[src/rtl/nn_param_loader_pkg.sv]
// ============================================================================
//  Module      : nn_param_loader_pkg
//  Description : Shared sizes, address widths, state encoding and section
//                helpers for the parameter / image stream loader.
//  Revision    : 1.0  initial release
// ============================================================================
`default_nettype none

package nn_param_loader_pkg;

    // Network geometry
    localparam int N_IN  = 400;
    localparam int N_HID = 20;
    localparam int N_OUT = 10;

    // Words per section, in stream order
    localparam int LEN_W12  = N_IN * N_HID;
    localparam int LEN_B12  = N_HID;
    localparam int LEN_W23  = N_HID * N_OUT;
    localparam int LEN_B23  = N_OUT;
    localparam int LEN_DATA = N_IN;

    // Widths
    localparam int WORD_W  = 16;
    localparam int PIX_W   = 2;
    localparam int IDX_W   = 13;
    localparam int W12_AW  = 13;
    localparam int B12_AW  = 5;
    localparam int W23_AW  = 8;
    localparam int B23_AW  = 4;
    localparam int DATA_AW = 9;

    typedef enum logic [2:0] {
        ST_IDLE  = 3'd0,
        ST_W12   = 3'd1,
        ST_B12   = 3'd2,
        ST_W23   = 3'd3,
        ST_B23   = 3'd4,
        ST_DATA  = 3'd5,
        ST_START = 3'd6,
        ST_WAIT  = 3'd7
    } state_t;

    // Index value of the final word of the section being loaded
    function automatic logic [IDX_W-1:0] section_last(input state_t st);
        logic [IDX_W-1:0] last;
        last = '0;
        case (st)
            ST_W12:  last = IDX_W'(LEN_W12  - 1);
            ST_B12:  last = IDX_W'(LEN_B12  - 1);
            ST_W23:  last = IDX_W'(LEN_W23  - 1);
            ST_B23:  last = IDX_W'(LEN_B23  - 1);
            ST_DATA: last = IDX_W'(LEN_DATA - 1);
            default: last = '0;
        endcase
        return last;
    endfunction

    // Section that follows the current one; the image section hands over to START
    function automatic state_t section_next(input state_t st);
        state_t nxt;
        nxt = ST_IDLE;
        case (st)
            ST_W12:  nxt = ST_B12;
            ST_B12:  nxt = ST_W23;
            ST_W23:  nxt = ST_B23;
            ST_B23:  nxt = ST_DATA;
            ST_DATA: nxt = ST_START;
            default: nxt = ST_IDLE;
        endcase
        return nxt;
    endfunction

endpackage

`default_nettype wire

[src/rtl/nn_param_loader.sv]
// ============================================================================
//  Module      : nn_param_loader
//  Description : Converts a 16-bit valid/ready word stream into sequential
//                writes for the w12/b12/w23/b23/image memories, then starts
//                the inference engine and stays busy until it reports done.
//  Revision    : 1.0  initial release
// ============================================================================
`default_nettype none

module nn_param_loader
    import nn_param_loader_pkg::*;
(
    input  logic                 clk,
    input  logic                 rst_n,
    input  logic                 i_load_req,
    input  logic                 i_image_only,
    input  logic                 i_s_valid,
    input  logic [WORD_W-1:0]    i_s_data,
    output logic                 o_s_ready,
    input  logic                 i_infer_done,
    output logic [WORD_W-1:0]    o_w12_wrdata,
    output logic [WORD_W-1:0]    o_b12_wrdata,
    output logic [WORD_W-1:0]    o_w23_wrdata,
    output logic [WORD_W-1:0]    o_b23_wrdata,
    output logic [PIX_W-1:0]     o_wrdata,
    output logic [W12_AW-1:0]    o_wr_w12addr,
    output logic [B12_AW-1:0]    o_wr_b12addr,
    output logic [W23_AW-1:0]    o_wr_w23addr,
    output logic [B23_AW-1:0]    o_wr_b23addr,
    output logic [DATA_AW-1:0]   o_wraddr,
    output logic                 o_we,
    output logic                 o_we_b12,
    output logic                 o_w23_we,
    output logic                 o_b23_we,
    output logic                 o_we_data,
    output logic                 o_start,
    output logic                 o_busy
);

    state_t               r_state;
    logic [IDX_W-1:0]     r_idx;
    logic [WORD_W-1:0]    r_word;
    logic [W12_AW-1:0]    r_w12addr;
    logic [B12_AW-1:0]    r_b12addr;
    logic [W23_AW-1:0]    r_w23addr;
    logic [B23_AW-1:0]    r_b23addr;
    logic [DATA_AW-1:0]   r_wraddr;
    logic                 r_we_w12;
    logic                 r_we_b12;
    logic                 r_we_w23;
    logic                 r_we_b23;
    logic                 r_we_data;
    logic                 r_s_ready;
    logic                 r_start;
    logic                 r_busy;

    logic                 w_hs;
    logic                 w_last;

    // s_ready is a registered decode of the load states, so it doubles as the
    // "in a load section" qualifier for the handshake
    assign w_hs   = i_s_valid & r_s_ready;
    assign w_last = (r_idx == section_last(r_state));

    // Loader FSM: section sequencing, shared index, registered write strobes
    always_ff @(posedge clk or negedge rst_n) begin
        if (!rst_n) begin
            r_state   <= ST_IDLE;
            r_idx     <= '0;
            r_word    <= '0;
            r_w12addr <= '0;
            r_b12addr <= '0;
            r_w23addr <= '0;
            r_b23addr <= '0;
            r_wraddr  <= '0;
            r_we_w12  <= 1'b0;
            r_we_b12  <= 1'b0;
            r_we_w23  <= 1'b0;
            r_we_b23  <= 1'b0;
            r_we_data <= 1'b0;
            r_s_ready <= 1'b0;
            r_start   <= 1'b0;
            r_busy    <= 1'b0;
        end else begin
            // Strobes and start are single-cycle pulses
            r_we_w12  <= 1'b0;
            r_we_b12  <= 1'b0;
            r_we_w23  <= 1'b0;
            r_we_b23  <= 1'b0;
            r_we_data <= 1'b0;
            r_start   <= 1'b0;

            case (r_state)
                ST_IDLE: begin
                    if (i_load_req) begin
                        r_busy    <= 1'b1;
                        r_s_ready <= 1'b1;
                        r_idx     <= '0;
                        r_state   <= i_image_only ? ST_DATA : ST_W12;
                    end
                end

                ST_W12, ST_B12, ST_W23, ST_B23, ST_DATA: begin
                    if (w_hs) begin
                        r_word <= i_s_data;
                        case (r_state)
                            ST_W12: begin
                                r_we_w12  <= 1'b1;
                                r_w12addr <= r_idx[W12_AW-1:0];
                            end
                            ST_B12: begin
                                r_we_b12  <= 1'b1;
                                r_b12addr <= r_idx[B12_AW-1:0];
                            end
                            ST_W23: begin
                                r_we_w23  <= 1'b1;
                                r_w23addr <= r_idx[W23_AW-1:0];
                            end
                            ST_B23: begin
                                r_we_b23  <= 1'b1;
                                r_b23addr <= r_idx[B23_AW-1:0];
                            end
                            default: begin
                                r_we_data <= 1'b1;
                                r_wraddr  <= r_idx[DATA_AW-1:0];
                            end
                        endcase

                        if (w_last) begin
                            r_idx   <= '0;
                            r_state <= section_next(r_state);
                            // Final image word: stop accepting before START
                            if (r_state == ST_DATA) begin
                                r_s_ready <= 1'b0;
                            end
                        end else begin
                            r_idx <= r_idx + IDX_W'(1);
                        end
                    end
                end

                ST_START: begin
                    r_start <= 1'b1;
                    r_state <= ST_WAIT;
                end

                ST_WAIT: begin
                    if (i_infer_done) begin
                        r_busy  <= 1'b0;
                        r_state <= ST_IDLE;
                    end
                end

                default: begin
                    r_state <= ST_IDLE;
                end
            endcase
        end
    end

    // All weight/bias data ports follow the last accepted word
    assign o_w12_wrdata = r_word;
    assign o_b12_wrdata = r_word;
    assign o_w23_wrdata = r_word;
    assign o_b23_wrdata = r_word;
    assign o_wrdata     = r_word[PIX_W-1:0];

    assign o_wr_w12addr = r_w12addr;
    assign o_wr_b12addr = r_b12addr;
    assign o_wr_w23addr = r_w23addr;
    assign o_wr_b23addr = r_b23addr;
    assign o_wraddr     = r_wraddr;

    assign o_we         = r_we_w12;
    assign o_we_b12     = r_we_b12;
    assign o_w23_we     = r_we_w23;
    assign o_b23_we     = r_we_b23;
    assign o_we_data    = r_we_data;

    assign o_s_ready    = r_s_ready;
    assign o_start      = r_start;
    assign o_busy       = r_busy;

endmodule

`default_nettype wire

[config.mk]
export PLATFORM = ihp-sg13g2
export DESIGN_NAME = nn_param_loader
export DESIGN_NICKNAME = d
export VERILOG_FILES = /design/src/rtl/nn_param_loader_pkg.sv /design/src/rtl/nn_param_loader.sv
export SDC_FILE = /design/constraint.sdc
export NUM_CORES = 1
export LEC_CHECK = 0
export BUFFER_PORTS_ARGS = -buffer_cell sg13g2_buf_2
export CORE_UTILIZATION = 50
export CTS_CLUSTER_SIZE = 7
export DETAILED_ROUTE_END_ITERATION = 16
export GPL_ROUTABILITY_DRIVEN = 1
export HOLD_SLACK_MARGIN = 0.1
export PLACE_DENSITY = 0.89
export SLEW_MARGIN = 20
export SYNTH_ARGS = -nofsm -noshare
export SYNTH_HDL_FRONTEND = slang
export SYNTH_SLANG_ARGS = --single-unit
[constraint.sdc]
create_clock -name clk -period 1.6 [get_ports clk]
set_input_delay 0.4 -clock clk [delete_from_list [all_inputs] [get_ports clk]]
set_output_delay 0.4 -clock clk [all_outputs]
set_load 0.1 [all_outputs]
==> impl_results.html, run 1 <==
<table>
<tr><th>Metric</th><th>Value</th></tr>
<tr><th colspan="2">Synthesis</th></tr>
<tr><td>Post-synthesis share of cell area spent on and, or, nand and nor gates</td><td>11.5%</td></tr>
<tr><td>Total of warnings raised by yosys</td><td>1</td></tr>
<tr><td>Post-Syn Nets</td><td>366</td></tr>
<tr><td>Combined area of all synthesized cells</td><td>6830 um^2</td></tr>
<tr><td>Post-synthesis share of cell area spent on xor and xnor gates</td><td>2.55%</td></tr>
<tr><td>Number of cells produced by synthesis</td><td>344</td></tr>
<tr><td>Seq/Total Area, Yosys</td><td>56.6%</td></tr>
<tr><td>Main combinational cell family by area after synthesis</td><td>multiplexers</td></tr>
<tr><td>Primary FF master, synth</td><td>sg13g2_dfrbpq_1</td></tr>
<tr><td>Compound-cell area share of the yosys netlist</td><td>5.55%</td></tr>
<tr><td>Portion of netlist area occupied by mux cells</td><td>14.9%</td></tr>
<tr><td>Number of synthesized register bits</td><td>79</td></tr>
<tr><td>Average size of a mapped cell</td><td>19.9 um^2</td></tr>
<tr><td>Distinct cell type count after synthesis</td><td>35</td></tr>
<tr><th colspan="2">Floorplanning</th></tr>
<tr><td>Effective utilization at floorplan</td><td>51.7%</td></tr>
<tr><td>Area of the core</td><td>13200 um^2</td></tr>
<tr><td>Total I/O pin count</td><td>135</td></tr>
<tr><td>Chip height</td><td>152 um</td></tr>
<tr><td>Placement Rows</td><td>30</td></tr>
<tr><td>DIE AREA</td><td>23100 um^2</td></tr>
<tr><td>Well tap count</td><td>0</td></tr>
<tr><td>Chip Width</td><td>152 um</td></tr>
<tr><th colspan="2">Critical path</th></tr>
<tr><td>CP Data Arrival Time</td><td>1.66 ns</td></tr>
<tr><td>Kind of end point of the critical path</td><td>flip-flop</td></tr>
<tr><td>Largest fanout of any net on the critical path</td><td>6</td></tr>
<tr><td>Endpoint of the worst-slack reg-to-reg timing path</td><td>r_state[0]</td></tr>
<tr><td>Crit Path Category</td><td>flip-flop to flip-flop</td></tr>
<tr><td>Depth of the worst register-to-register path</td><td>8</td></tr>
<tr><td>Register-to-Register Setup Slack</td><td>0.13 ns</td></tr>
<tr><td>Crit start category</td><td>flip-flop</td></tr>
<tr><td>CP Data Required Time</td><td>1.79 ns</td></tr>
<tr><td>Launch instance of the worst register-to-register path</td><td>r_state[1]</td></tr>
<tr><th colspan="2">GRT</th></tr>
<tr><td>Total routing resource utilization after global routing</td><td>8.28%</td></tr>
<tr><td>Largest net degree at the start of global routing</td><td>17</td></tr>
<tr><td>Global-route wire length before repair</td><td>21.6 mm</td></tr>
<tr><td>Via count of the first global-routing pass</td><td>2918</td></tr>
<tr><td>Grt total ovfl</td><td>0</td></tr>
<tr><td>Initial antenna violation count</td><td>0</td></tr>
<tr><th colspan="2">Detailed routing</th></tr>
<tr><td>Routed wl Metal4</td><td>329 um</td></tr>
<tr><td>Metal2 routed wirelength after detailed routing</td><td>7.43 mm</td></tr>
<tr><td>Routed WL per cell</td><td>28.8 um</td></tr>
<tr><td>DR DRC count</td><td>0</td></tr>
<tr><td>Per-cell via count in the routed design</td><td>5.79</td></tr>
<tr><td>Vias</td><td>2815</td></tr>
<tr><td>1st-iter DRT viols</td><td>140</td></tr>
<tr><td>Drt pass-1 iters</td><td>4</td></tr>
<tr><td>Top layer in use</td><td>Metal5</td></tr>
<tr><td>Drt total wl</td><td>14.0 mm</td></tr>
<tr><td>Sum of Metal3 wire segment lengths after detailed routing</td><td>6.24 mm</td></tr>
<tr><td>Number of nets with antenna violations after routing</td><td>0</td></tr>
<tr><th colspan="2">STA</th></tr>
<tr><td>Final critical-path setup slack</td><td>0.127 ns</td></tr>
<tr><td>Hold WS</td><td>0.261 ns</td></tr>
<tr><td>Maximum clock rate</td><td>679 MHz</td></tr>
<tr><td>Post-route minimum period</td><td>1.47 ns</td></tr>
<tr><td>Post-Route Setup TNS</td><td>0 ns</td></tr>
<tr><td>Hold Fails Final Rpt</td><td>0</td></tr>
<tr><td>Setup repair after global routing missed its margin</td><td>no</td></tr>
<tr><td>Worst slew slack as a fraction of its limit</td><td>88.3%</td></tr>
<tr><td>Max-slew violation total from the final report</td><td>0</td></tr>
<tr><td>Transition time at the pin with the least slew margin</td><td>0.293 ns</td></tr>
<tr><td>Clock skew</td><td>0.00474 ns</td></tr>
<tr><td>Max-fanout violation count</td><td>1</td></tr>
<tr><td>Post-route fraction of the period consumed by the critical path</td><td>92.1%</td></tr>
<tr><td>Finish-stage setup viols</td><td>0</td></tr>
<tr><th colspan="2">Cells and area</th></tr>
<tr><td>Footprint of the multi-input gates</td><td>2360 um^2</td></tr>
<tr><td>Most frequent cells in the layout</td><td>sg13g2_buf_2 (141), sg13g2_dfrbpq_1 (78), sg13g2_mux2_1 (56)</td></tr>
<tr><td>Most frequent standard cell in the layout excluding fill and tap cells</td><td>sg13g2_buf_2</td></tr>
<tr><td>Area taken by flip-flops and latches</td><td>3870 um^2</td></tr>
<tr><td>Synth-to-layout area growth</td><td>22.1%</td></tr>
<tr><td>Number of inserted diodes</td><td>0</td></tr>
<tr><td>Share of layout cells above drive strength 1</td><td>35.6%</td></tr>
<tr><td>Area of all placed cells without fillers</td><td>8350 um^2</td></tr>
<tr><td>Filler cell count</td><td>616</td></tr>
<tr><td>Net count of the finished layout</td><td>495</td></tr>
<tr><th colspan="2">CTS</th></tr>
<tr><td>Total clock buffers created by CTS</td><td>17</td></tr>
<tr><td>Post-CTS clock slew at the launch and capture registers of the worst setup and hold paths</td><td>0.04 ns</td></tr>
<tr><td>Buffer depth of the longest clock path</td><td>2</td></tr>
<tr><td>TritonCTS clock tree</td><td>built</td></tr>
<tr><td>Number of sinks on the clock net</td><td>79</td></tr>
<tr><td>Buffer type at the clock tree root</td><td>sg13g2_buf_4</td></tr>
<tr><td>Count of H-tree levels built during CTS</td><td>4</td></tr>
<tr><td>Clock latency on the worst-skew pair</td><td>0.33 ns</td></tr>
<tr><td>Hold buffer count at cts</td><td>0</td></tr>
<tr><th colspan="2">Power</th></tr>
<tr><td>Power consumption</td><td>0.00408 W</td></tr>
<tr><td>Worst ir drop on vdd</td><td>14.6 mV</td></tr>
<tr><td>Leakage power figure</td><td>371 nW</td></tr>
<tr><td>Pwr per Cell Area</td><td>488 nW/um^2</td></tr>
<tr><th colspan="2">Place</th></tr>
<tr><td>IO Port Bufs</td><td>134</td></tr>
<tr><td>DP Worst Slack</td><td>0.0771 ns</td></tr>
<tr><td>Post-DP HPWL</td><td>10.7 mm</td></tr>
<tr><td>Cell area after placement</td><td>7830 um^2</td></tr>
<tr><td>Placer's final routability congestion estimate</td><td>0.606</td></tr>
<tr><th colspan="2">Hold path</th></tr>
<tr><td>Min-Delay Startpoint</td><td>i_s_data[6]</td></tr>
<tr><td>Number of cells on the worst hold path</td><td>2</td></tr>
<tr><td>End point of the worst hold path</td><td>o_b12_wrdata[6]</td></tr>
<tr><td>Worst min path class</td><td>input port to flip-flop</td></tr>
<tr><th colspan="2">Job</th></tr>
<tr><td>Number of violations of the max-capacitance limit</td><td>0</td></tr>
<tr><th colspan="2">Status</th></tr>
<tr><td>Failing checks</td><td>max-fanout violations</td></tr>
<tr><td>Status</td><td>finished, violations left</td></tr>
</table>
==> metal layers <==
layer | vias to the layer above | global-route usage [%]
Metal5 | - | 0
Metal3 | 64 | 12.9
Metal4 | 2 | 0.0196
Metal1 | 1454 | -
Metal2 | 1295 | 21.2
==> metrics by stage <==
stage / cells / util (%)
3_3_place_gp: 452 / 59.2
4_1_cts: 484 / 63.0
2_1_floorplan: 344 / -
5_1_grt: 486 / 63.1
6_report: 486 / 63.1
3_5_place_dp: 452 / 59.2
==> power by group <==
| group | switching, W | internal (W) | total (W) |
|---|---|---|---|
| sequential | 0 | 0.00265 | 0.00265 |
| combinational | 0.0000341 | 0.0000201 | 0.0000543 |
| clock | 0.000516 | 0.000852 | 0.00137 |
| total | 0.000550 | 0.00353 | 0.00408 |
==> cell usage after synthesis (4+ instances only) <==
library cell      n  area, um^2
sg13g2_o21ai_1   13         118
sg13g2_xor2_1     7         102
sg13g2_a21o_1     6        76.2
sg13g2_nor3_1     4        36.3
sg13g2_buf_1     56         406
sg13g2_dfrbpq_1  79        3870
sg13g2_buf_2      7        63.5
sg13g2_nor2_1    23         167
sg13g2_nand3_1    5        45.4
sg13g2_xnor2_1    5        72.6
sg13g2_inv_1      6        32.7
sg13g2_and2_1     6        54.4
sg13g2_nand2_1   17         123
sg13g2_a21oi_1   10        90.7
sg13g2_nor2b_1    7        63.5
sg13g2_mux2_1    56        1020
==> registers in the layout, indices dropped and copies added, names as in the netlist <==
register      flops
o_b12_wrdata     16
o_wr_w12addr     13
r_idx            13
o_wraddr          9
o_wr_w23addr      8
o_wr_b12addr      5
o_wr_b23addr      4
r_state           3
o_b23_we          1
o_busy            1
o_s_ready         1
o_start           1
o_w23_we          1
o_we              1
o_we_b12          1
o_we_data         1
==> final cells by class <==
type | instances | share of cell area, %
clock buffers | 31 | 5.91
clock inverters | 1 | 0.0652
inverters | 7 | 0.478
multi-input cells | 190 | 28.2
flip-flops and latches | 79 | 46.4
repair buffers | 178 | 18.9
==> critical path: stages (launching register included) <==
cell and delay, ns:
sg13g2_dfrbpq_1 0.19, sg13g2_buf_1 0.13, sg13g2_or2_1 0.13, sg13g2_o21ai_1 0.11, sg13g2_a221oi_1 0.12, sg13g2_a21o_1 0.18
sg13g2_or3_1 0.21, sg13g2_a21o_1 0.14, sg13g2_a221oi_1 0.12
==> timing repair <==
item                       CTS  global route
setup endpoints to repair    0             4
setup buffers                0             2
resized for setup            0             1
hold endpoints to repair     0             0
==> cell families (layout without fill, tap and decap cells) <==
group / Yosys count / after routing
simple gates: 86 / 86
xor+xnor: 12 / 12
compound gates: 36 / 36
buf+inv: 75 / 217
flops: 79 / 79
mux: 56 / 56
==> worst max path at each step <==
stage / startpoint / end / slack, ns / cells past startpoint
6_report: r_state[1] / r_state[0] / 0.13 / 8
5_1_grt: r_state[1] / r_idx[10] / 0.03 / 9
4_1_cts: r_state[1] / r_idx[12] / 0.1 / 8
3_5_place_dp: i_s_valid / r_idx[12] / 0.08 / 8
3_3_place_gp: i_s_valid / r_idx[11] / 0.13 / 8
2_1_floorplan: o_s_ready / r_idx[11] / 0.19 / 7
Note: power is estimated with default switching activity, not from simulation.
==> inputs of run 2 (changes only) <==
--- a/config.mk
+++ b/config.mk
@@ -5,6 +5,7 @@
 export SDC_FILE = /design/constraint.sdc
 export NUM_CORES = 1
 export LEC_CHECK = 0
+export ABC_AREA = 1
 export BUFFER_PORTS_ARGS = -buffer_cell sg13g2_buf_2
 export CORE_UTILIZATION = 50
 export CTS_CLUSTER_SIZE = 7
==> impl_results.html, run 2 <==
<table>
<tr><th>Metric</th><th>Value</th></tr>
<tr><th colspan="2">Cells and area</th></tr>
<tr><td>Net count of the finished layout</td><td>534</td></tr>
<tr><td>Most frequent cells in the layout</td><td>sg13g2_buf_2 (136), sg13g2_dfrbpq_1 (79), sg13g2_nor2_1 (65)</td></tr>
<tr><td>Share of layout cells above drive strength 1</td><td>34.1%</td></tr>
<tr><td>Number of inserted diodes</td><td>0</td></tr>
<tr><td>Max reg flops</td><td>16</td></tr>
<tr><td>Final core utilization</td><td>61.0%</td></tr>
<tr><td>Most frequent standard cell in the layout excluding fill and tap cells</td><td>sg13g2_buf_2</td></tr>
<tr><td>Synth-to-layout area growth</td><td>19.4%</td></tr>
<tr><th colspan="2">Synthesis</th></tr>
<tr><td>Post-Syn Nets</td><td>409</td></tr>
<tr><td>Synth cell count leaders</td><td>sg13g2_dfrbpq_1 (79), sg13g2_nor2_1 (65), sg13g2_buf_1 (53), sg13g2_a21oi_1 (42), sg13g2_nand2_1 (36)</td></tr>
<tr><td>Distinct cell type count after synthesis</td><td>27</td></tr>
<tr><td>Number of synthesized register bits</td><td>79</td></tr>
<tr><td>Primary FF master, synth</td><td>sg13g2_dfrbpq_1</td></tr>
<tr><td>Most frequent cell after synthesis</td><td>sg13g2_dfrbpq_1</td></tr>
<tr><td>Top cells by area, synth</td><td>sg13g2_dfrbpq_1 (58%), sg13g2_nor2_1 (7.1%), sg13g2_buf_1 (5.8%), sg13g2_a21oi_1 (5.7%), sg13g2_mux2_1 (4.6%)</td></tr>
<tr><td>Most area-hungry cell type in the Yosys netlist</td><td>sg13g2_dfrbpq_1</td></tr>
<tr><td>Top-area cell type share of the netlist area</td><td>58.0%</td></tr>
<tr><td>Average size of a mapped cell</td><td>17.2 um^2</td></tr>
<tr><td>Total of warnings raised by yosys</td><td>1</td></tr>
<tr><td>Combined area of all synthesized cells</td><td>6670 um^2</td></tr>
<tr><td>Number of cells produced by synthesis</td><td>387</td></tr>
<tr><td>Seq/Total Area, Yosys</td><td>58.0%</td></tr>
<tr><th colspan="2">Power</th></tr>
<tr><td>Switching power share of the total</td><td>53.2%</td></tr>
<tr><td>Power spent charging and discharging nets</td><td>0.00678 W</td></tr>
<tr><td>Combinational fraction of design power</td><td>57.2%</td></tr>
<tr><td>Part of the total power dissipated in the clock network</td><td>9.8%</td></tr>
<tr><td>Pwr per Cell Area</td><td>1600 nW/um^2</td></tr>
<tr><td>Internal Power</td><td>0.00596 W</td></tr>
<tr><td>Relative contribution of sequential cells to total power</td><td>33.1%</td></tr>
<tr><td>Leakage power figure</td><td>370 nW</td></tr>
<tr><td>Worst ir drop on vdd</td><td>36.0 mV</td></tr>
<tr><th colspan="2">GRT</th></tr>
<tr><td>Via count of the first global-routing pass</td><td>3023</td></tr>
<tr><td>Total routing resource utilization after global routing</td><td>8.22%</td></tr>
<tr><td>Grt total ovfl</td><td>0</td></tr>
<tr><td>Initial antenna violation count</td><td>0</td></tr>
<tr><td>Global-route wire length before repair</td><td>20.8 mm</td></tr>
<tr><td>Largest net degree at the start of global routing</td><td>17</td></tr>
<tr><th colspan="2">Critical path</th></tr>
<tr><td>Kind of end point of the critical path</td><td>flip-flop</td></tr>
<tr><td>Cell chain of the critical path</td><td>buf_1, nand3_1, nand2_1, nand2_1, nor3_2, nand3_1, nand2_2, nand2_2, inv_4, nor3_1</td></tr>
<tr><td>CP Data Arrival Time</td><td>1.66 ns</td></tr>
<tr><td>CP Data Required Time</td><td>1.81 ns</td></tr>
<tr><td>Crit Path Category</td><td>flip-flop to flip-flop</td></tr>
<tr><td>Crit start category</td><td>flip-flop</td></tr>
<tr><td>Largest fanout of any net on the critical path</td><td>7</td></tr>
<tr><td>Crit path largest cell delay</td><td>0.26 ns</td></tr>
<tr><td>Crit-path slowest cell</td><td>sg13g2_dfrbpq_1</td></tr>
<tr><th colspan="2">Status</th></tr>
<tr><td>Failing checks</td><td>max-fanout violations</td></tr>
<tr><td>Status</td><td>finished, violations left</td></tr>
<tr><th colspan="2">Detailed routing</th></tr>
<tr><td>Drt total wl</td><td>13.5 mm</td></tr>
<tr><td>DR DRC count</td><td>0</td></tr>
<tr><td>Routed WL per cell</td><td>26.5 um</td></tr>
<tr><td>Per-cell via count in the routed design</td><td>5.76</td></tr>
<tr><td>Metal2 routed wirelength after detailed routing</td><td>7.54 mm</td></tr>
<tr><td>Sum of Metal3 wire segment lengths after detailed routing</td><td>5.42 mm</td></tr>
<tr><td>Vias</td><td>2943</td></tr>
<tr><td>Routed wl Metal4</td><td>565 um</td></tr>
<tr><td>Drt pass-1 iters</td><td>4</td></tr>
<tr><td>Number of nets with antenna violations after routing</td><td>0</td></tr>
<tr><td>1st-iter DRT viols</td><td>121</td></tr>
<tr><th colspan="2">Floorplanning</th></tr>
<tr><td>DIE AREA</td><td>22700 um^2</td></tr>
<tr><td>Effective utilization at floorplan</td><td>51.1%</td></tr>
<tr><td>Placement Rows</td><td>30</td></tr>
<tr><td>Area of the core</td><td>13100 um^2</td></tr>
<tr><td>Well tap count</td><td>0</td></tr>
<tr><td>Chip height</td><td>151 um</td></tr>
<tr><td>Chip Width</td><td>151 um</td></tr>
<tr><td>Total I/O pin count</td><td>135</td></tr>
<tr><th colspan="2">CTS</th></tr>
<tr><td>Clock latency on the worst-skew pair</td><td>0.33 ns</td></tr>
<tr><td>Buffer type at the clock tree root</td><td>sg13g2_buf_4</td></tr>
<tr><td>Number of sinks on the clock net</td><td>79</td></tr>
<tr><td>Post-CTS clock slew at the launch and capture registers of the worst setup and hold paths</td><td>0.03 ns</td></tr>
<tr><td>TritonCTS clock tree</td><td>built</td></tr>
<tr><td>Hold buffer count at cts</td><td>0</td></tr>
<tr><td>Number of buffers added for setup after CTS</td><td>0</td></tr>
<tr><td>Total clock buffers created by CTS</td><td>17</td></tr>
<tr><td>CTS resizes</td><td>0</td></tr>
<tr><td>Buffer depth of the longest clock path</td><td>2</td></tr>
<tr><td>Count of H-tree levels built during CTS</td><td>4</td></tr>
<tr><th colspan="2">STA</th></tr>
<tr><td>Max-slew violation total from the final report</td><td>0</td></tr>
<tr><td>Post-Route Setup TNS</td><td>0 ns</td></tr>
<tr><td>Maximum clock rate</td><td>688 MHz</td></tr>
<tr><td>Hold Fails Final Rpt</td><td>0</td></tr>
<tr><td>Transition time at the pin with the least slew margin</td><td>0.263 ns</td></tr>
<tr><td>Finish-stage setup viols</td><td>0</td></tr>
<tr><td>Worst slew slack as a fraction of its limit</td><td>89.5%</td></tr>
<tr><td>Setup repair after global routing missed its margin</td><td>no</td></tr>
<tr><td>Post-route fraction of the period consumed by the critical path</td><td>90.8%</td></tr>
<tr><td>Clock skew</td><td>0.00412 ns</td></tr>
<tr><td>Post-route minimum period</td><td>1.45 ns</td></tr>
<tr><td>Max-fanout violation count</td><td>1</td></tr>
<tr><th colspan="2">Job</th></tr>
<tr><td>Number of violations of the max-capacitance limit</td><td>0</td></tr>
<tr><th colspan="2">Hold path</th></tr>
<tr><td>Worst min path class</td><td>input port to flip-flop</td></tr>
<tr><th colspan="2">Place</th></tr>
<tr><td>IO Port Bufs</td><td>134</td></tr>
<tr><td>Post-DP HPWL</td><td>10.6 mm</td></tr>
<tr><td>Placer's final routability congestion estimate</td><td>0.583</td></tr>
</table>
run 2: cell count changes in the layout (fill, tap and decap cells not counted), sizes merged, moves of 4 or more:
cell / before / now
nand2: 18 / 45
xor2: 7 / 0
a21o: 7 / 0
o21ai: 13 / 7
inv: 8 / 26
nor2b: 7 / 1
nand3: 5 / 17
a21oi: 11 / 42
nor2: 26 / 68
nor4: 4 / 0
mux2: 56 / 17
buf: 209 / 183
run 2: power by group through the flow:
stage,clock network (W),logic (W),registers [W]
finish,0.00124,0.00728,0.00421
global route,0.00135,0.00758,0.00431
CTS,0.00127,0.00733,0.00423
detailed placement,0,0.00731,0.00424
global placement,0,0.00722,0.00422
floorplan,0,0.00388,0.00661
run 2: logic make-up after synthesis:
kind of cell,count (synthesis),synth area share [%]
AO/OA/AOI/OAI,53,7.31
XOR/XNOR,3,0.653
buffers and inverters,85,10.8
flip-flops,79,58.0
multiplexers,17,4.62
AND/OR/NAND/NOR,150,18.6
run 2: final cells by class:
cell class              instances  area, um^2
clock buffers                  17         392
inverters                      25         165
flip-flops and latches         79        3870
fillers                       671        5100
repair buffers                166        1450
multi-input cells             223        2080
clock inverters                 1        5.44
run 2: final timing paths:
kind | startpoint | end | slack [ns] | cells past startpoint
max in group asynchronous | rst_n | o_wraddr[1] | 0.82 | 3
max | r_state[0] | r_idx[4] | 0.15 | 10
min in group asynchronous | rst_n | r_idx[10] | 0.40 | 2
max reg2reg | r_state[0] | r_idx[4] | 0.15 | 10
min | i_s_data[13] | o_b12_wrdata[13] | 0.26 | 2
min reg2reg | o_busy | o_busy | 0.30 | 2
run 2: routing by layer:
layer | global-route usage (%) | up-vias | part of all wire [%]
Metal5 | 0 | - | 0
Metal3 | 11.7 | 100 | 40
Metal1 | - | 1519 | -
Metal2 | 21.9 | 1324 | 56
Metal4 | 0.428 | 0 | 4.2
run 2: stage by stage:
stage          setup WS [ns]  hold WS (ns)  cell area, um^2  power [W]  instances
2_1_floorplan          0.266         0.280             6670     0.0105        387
3_3_place_gp           0.223         0.284             7570     0.0114        493
3_5_place_dp           0.188         0.281             7570     0.0116        493
4_1_cts                0.173         0.248             7970     0.0128        511
5_1_grt               0.0373         0.236             7970     0.0132        511
6_report               0.147         0.261             7970     0.0127        511
run 2: worst max-delay path, delay by kind of cell, from the launching register on:
kind,cells,cell delay (ns)
buffers and inverters,2,0.22
and+or+nand+nor,8,0.85
DFF,1,0.26
